==> config.mk <==
export PLATFORM = asap7
export DESIGN_NAME = pc_sequencer
export DESIGN_NICKNAME = d
export VERILOG_FILES = /design/src/rtl/pc_sequencer.sv
export SDC_FILE = /design/constraint.sdc
export NUM_CORES = 1
export LEC_CHECK = 0
export BUFFER_PORTS_ARGS = -buffer_cell BUFx2_ASAP7_75t_R
export CELL_PAD_IN_SITES_DETAIL_PLACEMENT = 2
export CELL_PAD_IN_SITES_GLOBAL_PLACEMENT = 2
export CORE_ASPECT_RATIO = 1.25
export CORE_UTILIZATION = 38
export CORNER = BC
export CTS_BUF_LIST = BUFx4_ASAP7_75t_R BUFx8_ASAP7_75t_R
export DETAILED_ROUTE_END_ITERATION = 10
export GPL_TIMING_DRIVEN = 0
export PLACE_DENSITY_LB_ADDON = 0.1
export REMOVE_ABC_BUFFERS = 1
export SLEW_MARGIN = 0
export SYNTH_ARGS = -nofsm -noshare
export SYNTH_HDL_FRONTEND = slang
export SYNTH_SLANG_ARGS = --single-unit
==> constraint.sdc <==
# times in ps, capacitances in fF
create_clock -name Clock -period 540 [get_ports Clock]
set_clock_uncertainty 20 [all_clocks]
set_input_delay 108 -clock Clock [delete_from_list [all_inputs] [get_ports Clock]]
set_output_delay 108 -clock Clock [all_outputs]
set_load 1 [all_outputs]
==> src/rtl/pc_sequencer.sv <==
// Fetch PC sequencer: boot, sequential fetch, EXE/DEC redirects, load-use holds, stall-time pending redirect.
// Define PC_SEQ_STATS_EN to build the saturating per-source redirect counters.
module pc_sequencer #(
    parameter logic [31:0] RESET_VECTOR      = 32'h0000_0000,
    parameter int unsigned LOAD_STALL_CYCLES = 1
) (
    input  logic        Clock,
    input  logic        nReset,
    input  logic        stall_in,
    input  logic        exe_redirect_valid,
    input  logic [31:0] exe_redirect_target,
    input  logic        dec_redirect_valid,
    input  logic [31:0] dec_redirect_target,
    input  logic        load_use,
    output logic [31:0] PC,
    output logic        fetch_valid,
    output logic        flush_if,
    output logic        flush_dec,
    output logic        hold_if,
    output logic [15:0] exe_redirect_count,
    output logic [15:0] dec_redirect_count
);
    typedef enum logic [1:0] {BOOT, RUN, BUBBLE, HOLD} state_t;

    localparam logic [2:0] HOLD_LOAD = 3'(LOAD_STALL_CYCLES - 1);

    state_t      r_state;
    logic [31:0] r_pc;
    logic        r_fv;
    logic [2:0]  r_cnt;
    logic        r_pend_v;
    logic        r_pend_exe;
    logic [31:0] r_pend_tgt;

    logic        w_pend_exe;
    logic        w_pend_dec;
    logic        w_take_exe;
    logic        w_take_dec;
    logic        w_take_lu;
    logic [31:0] w_tgt;

    assign w_pend_exe = r_pend_v & r_pend_exe;
    assign w_pend_dec = r_pend_v & ~r_pend_exe;

    // A pending redirect outranks a live one of equal or lower priority.
    always_comb begin
        w_take_exe = 1'b0;
        w_take_dec = 1'b0;
        w_take_lu  = 1'b0;
        w_tgt      = exe_redirect_target;
        if (!stall_in) begin
            case (r_state)
                RUN: begin
                    if (w_pend_exe) begin
                        w_take_exe = 1'b1;
                        w_tgt      = r_pend_tgt;
                    end else if (exe_redirect_valid) begin
                        w_take_exe = 1'b1;
                    end else if (w_pend_dec) begin
                        w_take_dec = 1'b1;
                        w_tgt      = r_pend_tgt;
                    end else if (dec_redirect_valid) begin
                        w_take_dec = 1'b1;
                        w_tgt      = dec_redirect_target;
                    end else if (load_use) begin
                        w_take_lu  = 1'b1;
                    end
                end
                BUBBLE, HOLD: begin
                    if (w_pend_exe) begin
                        w_take_exe = 1'b1;
                        w_tgt      = r_pend_tgt;
                    end else if (exe_redirect_valid) begin
                        w_take_exe = 1'b1;
                    end
                end
                default: ;
            endcase
        end
    end

    assign PC          = r_pc;
    assign fetch_valid = r_fv;
    assign flush_if    = nReset & ~stall_in & (w_take_exe | w_take_dec);
    assign flush_dec   = nReset & ~stall_in & (w_take_exe | (r_state == BUBBLE));
    assign hold_if     = nReset & (stall_in | w_take_lu | ((r_state == HOLD) & ~w_take_exe));

    always_ff @(posedge Clock) begin
        if (!nReset) begin
            r_state    <= BOOT;
            r_pc       <= RESET_VECTOR;
            r_fv       <= 1'b0;
            r_cnt      <= 3'd0;
            r_pend_v   <= 1'b0;
            r_pend_exe <= 1'b0;
            r_pend_tgt <= 32'h0;
        end else if (stall_in) begin
            if (exe_redirect_valid) begin
                r_pend_v   <= 1'b1;
                r_pend_exe <= 1'b1;
                r_pend_tgt <= exe_redirect_target;
            end else if (dec_redirect_valid && !w_pend_exe) begin
                r_pend_v   <= 1'b1;
                r_pend_exe <= 1'b0;
                r_pend_tgt <= dec_redirect_target;
            end
        end else begin
            r_fv <= 1'b1;
            // Outside BOOT the pending entry is always consumed: applied, overridden or dropped.
            if (r_state == BOOT) begin
                if (exe_redirect_valid) begin
                    r_pend_v   <= 1'b1;
                    r_pend_exe <= 1'b1;
                    r_pend_tgt <= exe_redirect_target;
                end
            end else begin
                r_pend_v <= 1'b0;
            end
            case (r_state)
                BOOT: r_state <= RUN;
                RUN: begin
                    if (w_take_exe) begin
                        r_pc    <= w_tgt & ~32'h1;
                        r_state <= BUBBLE;
                    end else if (w_take_dec) begin
                        r_pc    <= w_tgt & ~32'h1;
                    end else if (w_take_lu) begin
                        r_cnt   <= HOLD_LOAD;
                        r_state <= (HOLD_LOAD != 3'd0) ? HOLD : RUN;
                    end else begin
                        r_pc    <= r_pc + 32'd4;
                    end
                end
                BUBBLE: begin
                    if (w_take_exe) begin
                        r_pc    <= w_tgt & ~32'h1;
                    end else begin
                        r_pc    <= r_pc + 32'd4;
                        r_state <= RUN;
                    end
                end
                HOLD: begin
                    if (w_take_exe) begin
                        r_pc    <= w_tgt & ~32'h1;
                        r_cnt   <= 3'd0;
                        r_state <= BUBBLE;
                    end else begin
                        r_cnt   <= r_cnt - 3'd1;
                        if (r_cnt == 3'd1) r_state <= RUN;
                    end
                end
                default: r_state <= BOOT;
            endcase
        end
    end

`ifdef PC_SEQ_STATS_EN
    logic [15:0] r_exe_cnt;
    logic [15:0] r_dec_cnt;

    always_ff @(posedge Clock) begin
        if (!nReset) begin
            r_exe_cnt <= 16'h0;
            r_dec_cnt <= 16'h0;
        end else begin
            if (w_take_exe && r_exe_cnt != 16'hFFFF) r_exe_cnt <= r_exe_cnt + 16'd1;
            if (w_take_dec && r_dec_cnt != 16'hFFFF) r_dec_cnt <= r_dec_cnt + 16'd1;
        end
    end

    assign exe_redirect_count = r_exe_cnt;
    assign dec_redirect_count = r_dec_cnt;
`else
    assign exe_redirect_count = 16'h0000;
    assign dec_redirect_count = 16'h0000;
`endif
endmodule

==> asap7_excerpts/config.mk <==
# From asap7/config.mk (excerpt)
# A value set with ?= is a default, which the design's own settings replace.
export DONT_USE_CELLS          = *x1p*_ASAP7* *xp*_ASAP7*
export DONT_USE_CELLS          += SDF* ICG*
export IO_PLACER_H             ?= M4
export IO_PLACER_V             ?= M5
export MIN_ROUTING_LAYER       ?= M2
export MIN_CLK_ROUTING_LAYER   ?= M4
export MAX_ROUTING_LAYER       ?= M7
==> asap7_excerpts/tech.lef <==
# From asap7/lef/asap7_tech_1x_201209.lef (excerpt)
LAYER M2
  TYPE ROUTING ;
  DIRECTION HORIZONTAL ;
  WIDTH 0.018 ;
  PITCH 0.045 0.036 ;
END M2
LAYER M3
  TYPE ROUTING ;
  DIRECTION VERTICAL ;
  PITCH 0.036 ;
  WIDTH 0.018 ;
END M3
LAYER M4
  TYPE ROUTING ;
  DIRECTION HORIZONTAL ;
  PITCH 0.048 ;
  WIDTH 0.024 ;
END M4
LAYER M5
  TYPE ROUTING ;
  DIRECTION VERTICAL ;
  PITCH 0.048 ;
  WIDTH 0.024 ;
END M5
LAYER M6
  TYPE ROUTING ;
  DIRECTION HORIZONTAL ;
  PITCH 0.064 ;
  WIDTH 0.032 ;
END M6
LAYER M7
  TYPE ROUTING ;
  DIRECTION VERTICAL ;
  PITCH 0.064 ;
  WIDTH 0.032 ;
  TYPE ROUTING ;
  DIRECTION VERTICAL ;
END M7
# From asap7/lef/asap7sc7p5t_28_R_1x_220121a.lef (excerpt)
SITE asap7sc7p5t
  CLASS CORE ;
  SIZE 0.054 BY 0.270 ;
END asap7sc7p5t
==> asap7_excerpts/setRC.tcl <==
# From asap7/setRC.tcl (excerpt)
# kohm/um and fF/um, for estimates until the routed wires are extracted.
set_layer_rc -layer M2 -resistance 4.62311E-02 -capacitance 1.84542E-01
set_layer_rc -layer M3 -resistance 3.63251E-02 -capacitance 1.53955E-01
set_layer_rc -layer M4 -resistance 2.03083E-02 -capacitance 1.89434E-01
set_layer_rc -layer M5 -resistance 1.93005E-02 -capacitance 1.71593E-01
set_layer_rc -layer M6 -resistance 1.18619E-02 -capacitance 1.76146E-01
set_layer_rc -layer M7 -resistance 1.25311E-02 -capacitance 1.47030E-01
set_wire_rc -signal -resistance 3.23151E-02 -capacitance 1.73323E-01
set_wire_rc -clock -resistance 5.13971E-02 -capacitance 1.44549E-01
==> asap7_excerpts/cells.lib <==
/* Parts of the Liberty data used for synthesis and timing (excerpt, values as in the source). It
   holds, for a selection of cell families, the type with the most total area after synthesis of run
   1. It also covers part of the worst setup path after layout of run 1. Some of that path's arcs
   have their delay table, with only the index points near the path's slews and loads. All files
   have the units and conditions of the first. Everything else is left out. */
/* asap7/lib/NLDM/asap7sc7p5t_AO_RVT_FF_nldm_211120.lib.gz */
library (asap7sc7p5t_AO_RVT_FF_nldm_211120) {
  delay_model : table_lookup;
  capacitive_load_unit (1,ff);
  leakage_power_unit : "1pW";
  time_unit : "1ps";
  voltage_unit : "1V";
  input_threshold_pct_fall : 50;
  input_threshold_pct_rise : 50;
  nom_temperature : 0;
  nom_voltage : 0.77;
  output_threshold_pct_fall : 50;
  output_threshold_pct_rise : 50;
  slew_lower_threshold_pct_fall : 10;
  slew_lower_threshold_pct_rise : 10;
  slew_upper_threshold_pct_fall : 90;
  slew_upper_threshold_pct_rise : 90;
  operating_conditions (PVT_0P77V_0C) {
    process : 1;
    temperature : 0;
    voltage : 0.77;
  }
  cell (AO21x1_ASAP7_75t_R) {
    area : 0.08748;
    leakage_power () {
      value : 82.0151;
    }
    pin (Y) {
      direction : output;
      function : "(A1 * A2) + (B)";
    }
    pin (A1) {
      direction : input;
      capacitance : 0.620008;
    }
    pin (A2) {
      direction : input;
      capacitance : 0.634173;
    }
    pin (B) {
      direction : input;
      capacitance : 0.634463;
    }
  }
}
/* asap7/lib/NLDM/asap7sc7p5t_INVBUF_RVT_FF_nldm_220122.lib.gz */
library (asap7sc7p5t_INVBUF_RVT_FF_nldm_211120) {
  cell (BUFx2_ASAP7_75t_R) {
    area : 0.0729;
    leakage_power () {
      value : 86.9786;
    }
    pin (Y) {
      direction : output;
      function : "A";
    }
    pin (A) {
      direction : input;
      capacitance : 0.577042;
    }
  }
}
/* asap7/lib/NLDM/asap7sc7p5t_OA_RVT_FF_nldm_211120.lib.gz */
library (asap7sc7p5t_OA_RVT_FF_nldm_211120) {
  lu_table_template (delay_template_7x7_x1) {
    variable_1 : input_net_transition;
    variable_2 : total_output_net_capacitance;
  }
  cell (OA211x2_ASAP7_75t_R) {
    area : 0.11664;
    leakage_power () {
      value : 109.87;
    }
    pin (Y) {
      direction : output;
      function : "(A1 * B * C) + (A2 * B * C)";
    }
    pin (A1) {
      direction : input;
      capacitance : 0.541166;
    }
    pin (A2) {
      direction : input;
      capacitance : 0.570419;
    }
    pin (B) {
      direction : input;
      capacitance : 0.437017;
    }
    pin (C) {
      direction : input;
      capacitance : 0.447261;
    }
  }
  cell (OA21x2_ASAP7_75t_R) {
    area : 0.10206;
    pin (Y) {
      direction : output;
      function : "(A1 * B) + (A2 * B)";
      timing () {
        related_pin : "A2";
        timing_sense : positive_unate;
        timing_type : combinational;
        cell_fall (delay_template_7x7_x1) {
          index_1 ("40, 80, 160, 320");
          index_2 ("2.88, 5.76, 11.52");
          values ( \
            "28.526, 32.736, 40.0696", \
            "35.4234, 39.6951, 47.078", \
            "45.1017, 49.6483, 57.189", \
            "59.1944, 64.178, 72.1613" \
          );
        }
      }
    }
    pin (A1) {
      direction : input;
      capacitance : 0.618357;
    }
    pin (A2) {
      direction : input;
      capacitance : 0.64849;
    }
    pin (B) {
      direction : input;
      capacitance : 0.636321;
    }
  }
}
/* asap7/lib/NLDM/asap7sc7p5t_SIMPLE_RVT_FF_nldm_211120.lib.gz */
library (asap7sc7p5t_SIMPLE_RVT_FF_nldm_250407) {
  lu_table_template (delay_template_7x7) {
    variable_1 : input_net_transition;
    variable_2 : total_output_net_capacitance;
  }
  cell (AND3x1_ASAP7_75t_R) {
    area : 0.08748;
    pin (Y) {
      direction : output;
      function : "(A * B * C)";
      timing () {
        related_pin : "C";
        timing_sense : positive_unate;
        timing_type : combinational;
        cell_fall (delay_template_7x7) {
          index_1 ("20, 40, 80");
          index_2 ("0.72, 1.44");
          values ( \
            "15.9746, 17.9579", \
            "20.0091, 22.0642", \
            "25.5281, 27.711" \
          );
        }
      }
    }
    pin (A) {
      direction : input;
      capacitance : 0.653322;
    }
    pin (B) {
      direction : input;
      capacitance : 0.612447;
    }
    pin (C) {
      direction : input;
      capacitance : 0.645417;
    }
  }
  cell (NAND2x1_ASAP7_75t_R) {
    area : 0.08748;
    cell_leakage_power : 73.0228;
    leakage_power () {
      value : 73.0228;
    }
    pin (Y) {
      direction : output;
      function : "(!A) + (!B)";
    }
    pin (A) {
      direction : input;
      capacitance : 1.07898;
    }
    pin (B) {
      direction : input;
      capacitance : 1.08055;
    }
  }
  cell (NOR2x1_ASAP7_75t_R) {
    area : 0.08748;
    pin (Y) {
      direction : output;
      function : "(!A * !B)";
      timing () {
        related_pin : "B";
        timing_sense : negative_unate;
        timing_type : combinational;
        cell_fall (delay_template_7x7) {
          index_1 ("160, 320");
          index_2 ("5.76, 11.52, 23.04");
          values ( \
            "48.4299, 71.3225, 106.142", \
            "63.4648, 93.5587, 139.744" \
          );
        }
      }
    }
    pin (A) {
      direction : input;
      capacitance : 1.08944;
    }
    pin (B) {
      direction : input;
      capacitance : 1.10419;
    }
  }
}
/* asap7/lib/NLDM/asap7sc7p5t_SEQ_RVT_FF_nldm_220123.lib */
library (asap7sc7p5t_SEQ_RVT_FF_nldm_220123) {
  lu_table_template (delay_template_7x7) {
    variable_1 : input_net_transition;
    variable_2 : total_output_net_capacitance;
  }
  cell (DFFHQNx1_ASAP7_75t_R) {
    area : 0.2916;
    leakage_power () {
      value : 150.698;
    }
    pin (QN) {
      direction : output;
      function : "IQN";
      timing () {
        related_pin : "CLK";
        timing_sense : non_unate;
        timing_type : rising_edge;
        cell_rise (delay_template_7x7) {
          index_1 ("5, 10, 20, 40");
          index_2 ("11.52, 23.04, 46.08");
          values ( \
            "67.6078, 98.0141, 158.312", \
            "69.1807, 99.5755, 159.863", \
            "71.7458, 102.15, 162.447", \
            "75.4545, 105.863, 166.15" \
          );
        }
      }
    }
    pin (CLK) {
      direction : input;
      capacitance : 0.52201;
    }
    pin (D) {
      direction : input;
      capacitance : 0.62135;
    }
    ff (IQN,IQNN) {
      clocked_on : "CLK";
      next_state : "!D";
    }
  }
}
-- Yosys cells after proc, flatten, opt, wreduce, memory -nomap -nowiden
Cells that the tools add are included.
Widths: inputs -> output; s select.
- add/subtract/negate cells: 2
- multiply operators: 0
- divide/modulo/power cells: 0
- order comparisons: 0
- eq/ne operators: 15
- shift-type cells: 0
- multiplexer cells: 55
- bitwise gates (word level): 14
- reduce and logical (&&, ||, !) cells: 15
- operators by type and width (kind ; number):
    $mux 32 ; 15
    $pmux 32 s3 ; 1
    $pmux 32 s2 ; 1
    $add 32x3->32 const B ; 1
    $mux 1 ; 26
    $mux 2 ; 6
    $mux 3 ; 4
    $ne 2x2->1 const B ; 5
    $reduce_and 5->1 ; 2
    $ne 3x3->1 const B ; 3
    $pmux 2 s4 ; 1
    $reduce_bool 2->1 ; 4
    $and 1x1->1 ; 7
    $pmux 3 s2 ; 1
    $eq 2x2->1 const B ; 2
    $ne 4x4->1 const B ; 1
    $or 1x1->1 ; 4
    $reduce_and 4->1 ; 1
    $eq 3x1->1 const B ; 1
    $ne 3x1->1 const B ; 1
    $ne 3x2->1 const B ; 1
    $not 1->1 ; 3
    $reduce_and 3->1 ; 1
    $reduce_bool 3->1 ; 1
    other kinds (8) ; 8
- bits in registers: 72
- bits in latches: 0
- memory bits (writable): 0
- ROM bits: 0
- input port bits: 70
- output and inout port bits: 68
- memories kept: 0

-- Logic depth before layout (Yosys ltp)
Gate-level depths: netlist of run 1.
- depth after elaboration: 11
- gate-level depth with buffers: 10
- mapped depth without buffers: 6

-- Worst setup path after synthesis of run 1
OpenSTA, ideal clock, no wires.
- path type: input-to-output
- start: input dec_redirect_valid
- end: output flush_if
- arrival: 236.0 ps
- required time: 412.0 ps
- setup slack: 176.0 ps
- cell stages on the path: 6
- path buffers: 2
- cell sequence: BUFx2 NAND2x1 OAI21x1 BUFx2 AO21x1 AND3x1
- cells in the longest elaborated chain, start to end: 8
- ends and longest elaborated chain (element ; line ; text):
    from (decl) ; 12 ; input logic dec_redirect_valid,
    $mux 1 ; 62 ; end else if (dec_redirect_valid) begin
    $mux 1 ; 59 ; end else if (w_pend_dec) begin
    $mux 1 ; 57 ; end else if (exe_redirect_valid) begin
    $mux 1 ; 54 ; if (w_pend_exe) begin
    $mux 1 ; 52 ; case (r_state)
    $mux 1 ; 51 ; if (!stall_in) begin
    $or 1x1->1 ; 84 ; assign flush_if = nReset & ~stall_in & (w_take_exe | w_take_dec);
    $and 1x1->1 ; 84 ;
    to (decl) ; 17 ; output logic flush_if,
Every way passes these cells.

-- Worst setup path after layout of run 1
- start: register r_pend_v
- end: output flush_if
- cells in the longest elaborated chain, start to end: 8
- elaborated cells between the ends (all ways): 12
- ends and longest elaborated chain (element ; line ; text):
    from (decl) ; 31 ; logic r_pend_v;
    from (signal assigned) ; 94 ; r_pend_v <= 1'b0;
    from (signal assigned) ; 99 ; r_pend_v <= 1'b1;
    from (signal assigned) ; 103 ; r_pend_v <= 1'b1;
    $and 1x1->1 ; 43 ; assign w_pend_dec = r_pend_v & ~r_pend_exe;
    $mux 1 ; 59 ;
    $mux 1 ; 57 ;
    $mux 1 ; 54 ;
    $mux 1 ; 52 ;
    $mux 1 ; 51 ;
    $or 1x1->1 (*) ; 84 ;
    $and 1x1->1 (*) ; 84 ;
Mark *: on every way between the ends. The rest lies on a longest branch, timed or not.

-- Use of the excerpt's cells after synthesis of run 1
- cells by type (cell type ; number ; total area (um^2)):
    DFFHQNx1 ; 70 ; 20.412
    AO21x1 ; 102 ; 8.923
    BUFx2 ; 90 ; 6.561
    OA211x2 ; 52 ; 6.065
    NAND2x1 ; 69 ; 6.036
    OA21x2 ; 58 ; 5.919
    AND3x1 ; 45 ; 3.937
    NOR2x1 ; 24 ; 2.100
    other types (33) ; 283 ; 28.358
    total ; 793 ; 88.311

-- Cell delays on the worst setup path of the routed design of run 1
With extracted wires. A load is pins plus wire; the timer also models wire resistance, so a delay can differ from the table's value at that load.
- path type: reg-to-output
- clock arrival at the launching flip-flop: 48.3 ps
- arc by arc (cell type ; arc ; transitions ; input wire delay (ps) ; slew at the input (ps) ; fanout ; output load (fF) ; arc delay (ps) ; arrival at the output (ps)):
    DFFHQNx1 ; CLK->QN ; rise->rise ; 0.0 ; 19.2 ; 29 ; 28.49 ; 111.6 ; 159.9
    NOR2x1 ; B->Y ; rise->fall ; 3.7 ; 185.4 ; 16 ; 14.99 ; 84.5 ; 248.1
    OA21x2 ; A2->Y ; fall->fall ; 0.9 ; 117.0 ; 4 ; 4.17 ; 41.7 ; 290.7
    AO21x1 ; B->Y ; fall->fall ; 0.4 ; 18.1 ; 7 ; 7.45 ; 34.2 ; 325.3
    AND3x1 ; C->Y ; fall->fall ; 0.9 ; 42.5 ; 1 ; 0.67 ; 20.2 ; 346.4
    BUFx2 ; A->Y ; fall->fall ; 0.1 ; 9.0 ; 1 ; 1.14 ; 14.2 ; 360.7
- arrival: 360.8 ps
- required time: 412.0 ps
- setup slack: 51.2 ps

==> flow_summary.yaml, run 1 <==
outcome:
  status: "complete, no violations"
synthesis:
  yosysUniqueCellTypes: 41
  syn_avg_cell_area_um2: 0.1114
  synthFlopType: "DFFHQNx1"
  yosysSeqAreaShare: 0.2311
  synth_area_leaders: "DFFHQNx1, AO21x1, BUFx2, OA211x2, NAND2x1"
  netlist_instances: 793
  synth.largest_area_cell: "DFFHQNx1"
  synth-async-reset-ratio: 0
  ys_ff_latch: 70
  netlist_area_um2: 88.31
  synth_top_area_share: 0.2311
  yosys_warnings: 1
clock_tree:
  htree_num_levels: 3
  clock_latency_ps: 49
  path_clk_slew_ps: 20
  cts_buffer_depth: 2
  cts_tree: "built"
  cts_sinks: 70
  clock_tree.root_cell: "BUFx4"
  postCtsHoldBufs: 0
  post-cts-setup-buffer-count: 0
  cts_made_buffers: 9
  cts_resized: 0
layout:
  final_util: 0.4206
  multi_input_area_um2: 56.89
  seqCellArea_um2: 20.41
  diodes: 0
  drive_gt1_frac: 0.3396
  fillers: 1554
  fin_nets: 913
  area_delta_synth_final_pct: 8.486
sta:
  finalHoldViolations: 0
  worst_pin_slew_ps: 223.1
  setup_tns_ps: 0
  relSlewSlack: 0.3029
  finalCriticalPeriod_ps: 488.8
  fmax_mhz: 2046
  drv_slew: 0
  rsz0062_at_grt: "false"
  setup_viol: 0
  timing.final.crit_share: 0.9052
grt:
  overflow: 0
  grt_pass1_wl_mm: 4.314
  grt_max_degree: 64
  grt_usage: 0.1148
  grt_pass1_vias: 7863
drt:
  routed_wl_mm: 2.844
  drt_iter0_drc: 192
  wl_per_cell_um: 2.926
  drt_first_pass_iters: 5
  vias: 7980
  detail-route-antenna-nets: 0
  vias_per_cell: 8.210
  drcViolationCount: 0
floorplanning:
  die_area_um2: 297.8
  rows: 62
  coreArea_um2: 227.8
  ios: 138
  die_h_um: 19.04
  start_util: 0.3877
  fp.dieW_um: 15.64
worst_setup_path:
  setup.worst_path.class: "reg2out"
  cp_data_required_time_ps: 412
  critPathArrivalTime_ps: 361
  crit_fanout: 29
  critPathCaptureType: "output port"
  startpoint_type: "flop"
placed_design:
  place.detailed.hpwl_mm: 1.995
  io_buffers: 102
  gp_congestion: 0.5741
run:
  drv_cap: 0
power:
  p_leak_nw: 56.31
  ir_drop_mv: 1.435
  powerDensity_nw_per_um2: 6107
hold_path:
  hp-class: "reg2reg"
-- area by class of cell --
cell class | count | area share
Timing Repair Buffer | 108 | 0.09040
Tap cell | 124 | 0.03774
Clock buffer | 11 | 0.01248
Clock inverter | 5 | 0.004261
Tie cell | 33 | 0.01507
Multi-Input combinational cell | 549 | 0.5938
Inverter | 72 | 0.03318
Sequential cell | 70 | 0.2131
-- cells in the final DEF (no fill, tap or decap), types with 7 or more instances in the layout --
cell / count
AO21x1: 102
BUFx2: 102
INVx1: 71
DFFHQNx1: 70
NAND2x1: 69
OA21x2: 58
OA211x2: 52
AND3x1: 45
TIELOx1: 33
OR3x1: 28
NOR2x1: 24
AO32x1: 21
OR4x1: 20
AND2x2: 19
AO22x1: 16
AOI21x1: 14
OR2x2: 10
BUFx4: 10
OAI21x1: 9
AO221x1: 9
AND4x1: 7
AOI22x1: 7
OA22x2: 7
-- cell usage after synthesis (2+ instances only) --
| master | number |
|---|---|
| AO21x1 | 102 |
| BUFx2 | 90 |
| INVx1 | 71 |
| DFFHQNx1 | 70 |
| NAND2x1 | 69 |
| OA21x2 | 58 |
| OA211x2 | 52 |
| AND3x1 | 45 |
| OR3x1 | 28 |
| NOR2x1 | 24 |
| AO32x1 | 21 |
| OR4x1 | 20 |
| AND2x2 | 19 |
| AO22x1 | 16 |
| AOI21x1 | 14 |
| OR2x2 | 10 |
| AO221x1 | 9 |
| OAI21x1 | 9 |
| AND4x1 | 7 |
| AOI22x1 | 7 |
| OA22x2 | 7 |
| BUFx3 | 6 |
| AOI211x1 | 5 |
| AOI221x1 | 5 |
| BUFx6f | 4 |
| OA222x2 | 4 |
| AO211x2 | 3 |
| AO33x2 | 2 |
| NOR3x1 | 2 |
| OA33x2 | 2 |
| OR5x1 | 2 |
-- metal layers --
| layer | up-vias | track usage | wire (µm) | share of wire |
|---|---|---|---|---|
| M1 | 2923 | - | - | - |
| M2 | 4449 | 0.2589 | 1109 | 0.39 |
| M3 | 508 | 0.2407 | 1412 | 0.50 |
| M4 | 100 | 0.02275 | 217 | 0.076 |
| M5 | 0 | 0.03264 | 105 | 0.037 |
| M6 | 0 | 0 | 0 | 0 |
| M7 | - | 0 | 0 | 0 |
-- power breakdown --
part,switching (W),internal [W],leakage [nW]
clock,0.0000820,0.0000578,1.21
sequential,0.0000236,0.000215,11.3
combinational,0.000106,0.000100,43.8
-- final timing paths --
| path | startpoint | endpoint | slack, ps | cells past startpoint |
|---|---|---|---|---|
| worst max-delay path | r_pend_v$_SDFFE_PN0P_ | flush_if | 51 | 5 |
| worst min-delay path | fetch_valid$_SDFFE_PN0N_ | fetch_valid$_SDFFE_PN0N_ | 27 | 2 |
| worst max register to register | r_pend_v$_SDFFE_PN0P_ | PC[14]$_SDFFE_PN0P_ | 71 | 5 |
| worst min register to register | fetch_valid$_SDFFE_PN0N_ | fetch_valid$_SDFFE_PN0N_ | 27 | 2 |
-- worst max-delay path, stage by stage (launching register included) --
cell      delay (ps)
DFFHQNx1         112
NOR2x1            85
OA21x2            42
AO21x1            34
AND3x1            20
BUFx2             14
-- through the flow --
step / cell area, µm² / setup slack (ps) / instances / hold slack, ps / power, W
floorplan: 81.93 / 98.67 / 724 / 23.46 / 0.0003939
global placement: 92.98 / -31.65 / 950 / 25.24 / 0.0004490
detailed placement: 94.20 / 68.49 / 956 / 26.55 / 0.0004505
CTS: 95.81 / 49.11 / 972 / 27.05 / 0.0005861
global route: 95.81 / 37.31 / 972 / 28.12 / 0.0006030
finish: 95.81 / 51.21 / 972 / 26.72 / 0.0005851
-- state kept, by name, indices dropped and copies added (netlist names) --
name         cells
r_state          2
r_cnt            3
r_pend_exe       1
PC              31
r_pend_v         1
fetch_valid      1
r_pend_tgt      31
-- kinds of logic (layout without fill, tap and decap cells) --
| kind of cell | count (synthesis) | after routing | synth area share |
|---|---|---|---|
| other | 1 | 33 | 0.0004953 |
| AND/OR/NAND/NOR | 227 | 227 | 0.2320 |
| AO/OA/AOI/OAI | 321 | 321 | 0.4104 |
| XOR/XNOR | 1 | 1 | 0.001816 |
| flip-flops | 70 | 70 | 0.2311 |
| buffers and inverters | 173 | 196 | 0.1242 |
No activity file was read; power rests on OpenSTA's default activity.
==> run 2, diff against run 1 <==
Settings changed: BUFFER_PORTS_ARGS -buffer_cell BUFx2_ASAP7_75t_R to not set, CORE_UTILIZATION 38 to 40, DONT_BUFFER_PORTS set to 1.
==> run 2 against run 1 <==
Register-to-register slack better by 5 ps. Critical path depth down 1. Critical endpoint unchanged. Count of clock-buffer cells in the layout unchanged. Die area down 4.4%. Routed wire length down 3.4%. Design area down 8.1%. Highest routed layer unchanged. Non-clock buffer count down 102. Global-route usage about the same. First-iteration DRC count down 7.8%.
==> flow_summary.yaml, run 2 (same netlist as run 1, synthesis figures left out) <==
sta:
  setup_viol: 0
  rsz0062_at_grt: "false"
  timing.final.crit_share: 0.8898
  relSlewSlack: 0.2964
  fmax_mhz: 2081
  final.setup.worst_slack_ps: 59.49
  finalHoldViolations: 0
  finalCriticalPeriod_ps: 480.5
  drv_slew: 0
  hold_ws_ps: 26.16
  worst_pin_slew_ps: 225.2
power:
  powerDensity_nw_per_um2: 6237
  combPwrFrac: 0.322
  clock_power_share: 0.244
  p_leak_nw: 50.93
  ir_drop_mv: 1.279
  pwr-share-seq: 0.435
  intPower_w: 0.0003575
  netSwitchingPower_w: 0.0001917
  switching_share: 0.3490
drt:
  wl_per_cell_um: 3.170
  m4_length_um: 216
  drcViolationCount: 0
  dr_wl_m3_mm: 1.330
  vias: 7389
  routed_wl_mm: 2.748
  drt_first_pass_iters: 4
  detail-route-antenna-nets: 0
  drt-m2-wl_mm: 1.057
  vias_per_cell: 8.522
  highest_layer: "M5"
  drt_iter0_drc: 177
worst_setup_path:
  crit_fanout: 29
  r2r-end: "PC[12]$_SDFFE_PN0P_"
  setup.worst_path.class: "reg2out"
  crit-reg2reg-launch: "r_pend_v$_SDFFE_PN0P_"
  rrSetupSlack_ps: 76
  critPathCaptureType: "output port"
  worst_r2r_path_depth: 6
  cp_data_required_time_ps: 412
  critPathArrivalTime_ps: 353
  startpoint_type: "flop"
hold_path:
  hold_end: "PC[6]$_SDFFE_PN0P_"
  hp-class: "reg2reg"
  hold_depth: 1
  min-delay-start: "PC[6]$_SDFFE_PN0P_"
floorplanning:
  start_util: 0.4053
  rows: 61
  die_area_um2: 284.5
  coreArea_um2: 217.9
  fp.dieW_um: 15.29
  ios: 138
  die_h_um: 18.61
clock_tree:
  cts_sinks: 70
  path_clk_slew_ps: 19
  cts_resized: 0
  cts_buffer_depth: 2
  clock_tree.root_cell: "BUFx4"
  cts_tree: "built"
  postCtsHoldBufs: 0
  post-cts-setup-buffer-count: 0
  htree_num_levels: 3
  cts_made_buffers: 9
  clock_latency_ps: 48
grt:
  overflow: 0
  grt_pass1_wl_mm: 4.017
  grt_usage: 0.1146
  grt_pass1_vias: 7104
  grt_max_degree: 64
layout:
  final_util: 0.4041
  stdcell_count: 867
  layout_commonest_cell: "AO21x1"
  area_delta_synth_final_pct: -0.2806
  diodes: 0
  seqCellArea_um2: 20.41
  final_cell_mix: "AO21x1, INVx1, DFFHQNx1, NAND2x1, OA21x2"
  fin_nets: 811
  drive_gt1_frac: 0.2483
  multi_input_area_um2: 56.89
  fillers: 1387
run:
  drv_cap: 0
outcome:
  status: "complete, no violations"
placed_design:
  placed_cells: 852
  gp_congestion: 0.5685
  dp_slack_ps: 78.46
  io_buffers: 0
  place.detailed.hpwl_mm: 1.926
-- run 2: cell types whose count changed in the layout (fill, tap and decap cells not counted), sizes merged --
cell  change
INV       -1
BUF     -102
-- run 2: metal layers --
metal,vias to the layer above,track usage
M3,397,0.2345
M4,97,0.03076
M5,0,0.04193
M6,0,0
M1,2718,-
M2,4177,0.2518
M7,-,0
-- run 2: per-stage QoR --
step | power [W] | cell area (µm²) | setup TNS [ps]
after floorplan | 0.0003939 | 81.93 | 0
after global placement | 0.0004207 | 85.48 | -33.95
after detailed placement | 0.0004212 | 86.59 | 0
after CTS | 0.0005502 | 88.06 | 0
after global routing | 0.0005648 | 88.06 | 0
final | 0.0005493 | 88.06 | 0
-- run 2: final cells by class --
class | instances | share of cell area
clock buffer | 11 | 0.01358
clock inverter | 4 | 0.003146
sequential | 70 | 0.2318
inverter | 72 | 0.03609
tie | 33 | 0.01639
timing repair buffer | 6 | 0.01258
multi-input combinational | 549 | 0.6460
tap | 122 | 0.04040
-- run 2: power by group through the flow --
stage                     logic, W  clock network [W]  registers [W]
final                     0.000177           0.000134       0.000239
after global routing      0.000184           0.000141       0.000240
after CTS                 0.000176           0.000135       0.000239
after detailed placement  0.000175                  0       0.000246
after global placement    0.000175                  0       0.000245
after floorplan           0.000152                  0       0.000242
-- run 2: worst max-delay path: stages, from the launching register on --
cell and delay (ps):
DFFHQNx1 111, NOR2x1 85, OA21x2 42, AO21x1 33, AND3x1 22
-- run 2: worst max path at each step --
| stage | from | endpoint | slack [ps] | cells after the start |
|---|---|---|---|---|
| floorplan | r_pend_exe$_SDFFE_PN0P_ | PC[25]$_SDFFE_PN0P_ | 99 | 6 |
| global placement | r_pend_exe$_SDFFE_PN0P_ | PC[25]$_SDFFE_PN0P_ | -13 | 6 |
| detailed placement | r_pend_v$_SDFFE_PN0P_ | PC[12]$_SDFFE_PN0P_ | 78 | 6 |
| CTS | r_pend_v$_SDFFE_PN0P_ | flush_if | 58 | 4 |
| global route | r_pend_v$_SDFFE_PN0P_ | flush_if | 45 | 4 |
| finish | r_pend_v$_SDFFE_PN0P_ | flush_if | 59 | 4 |
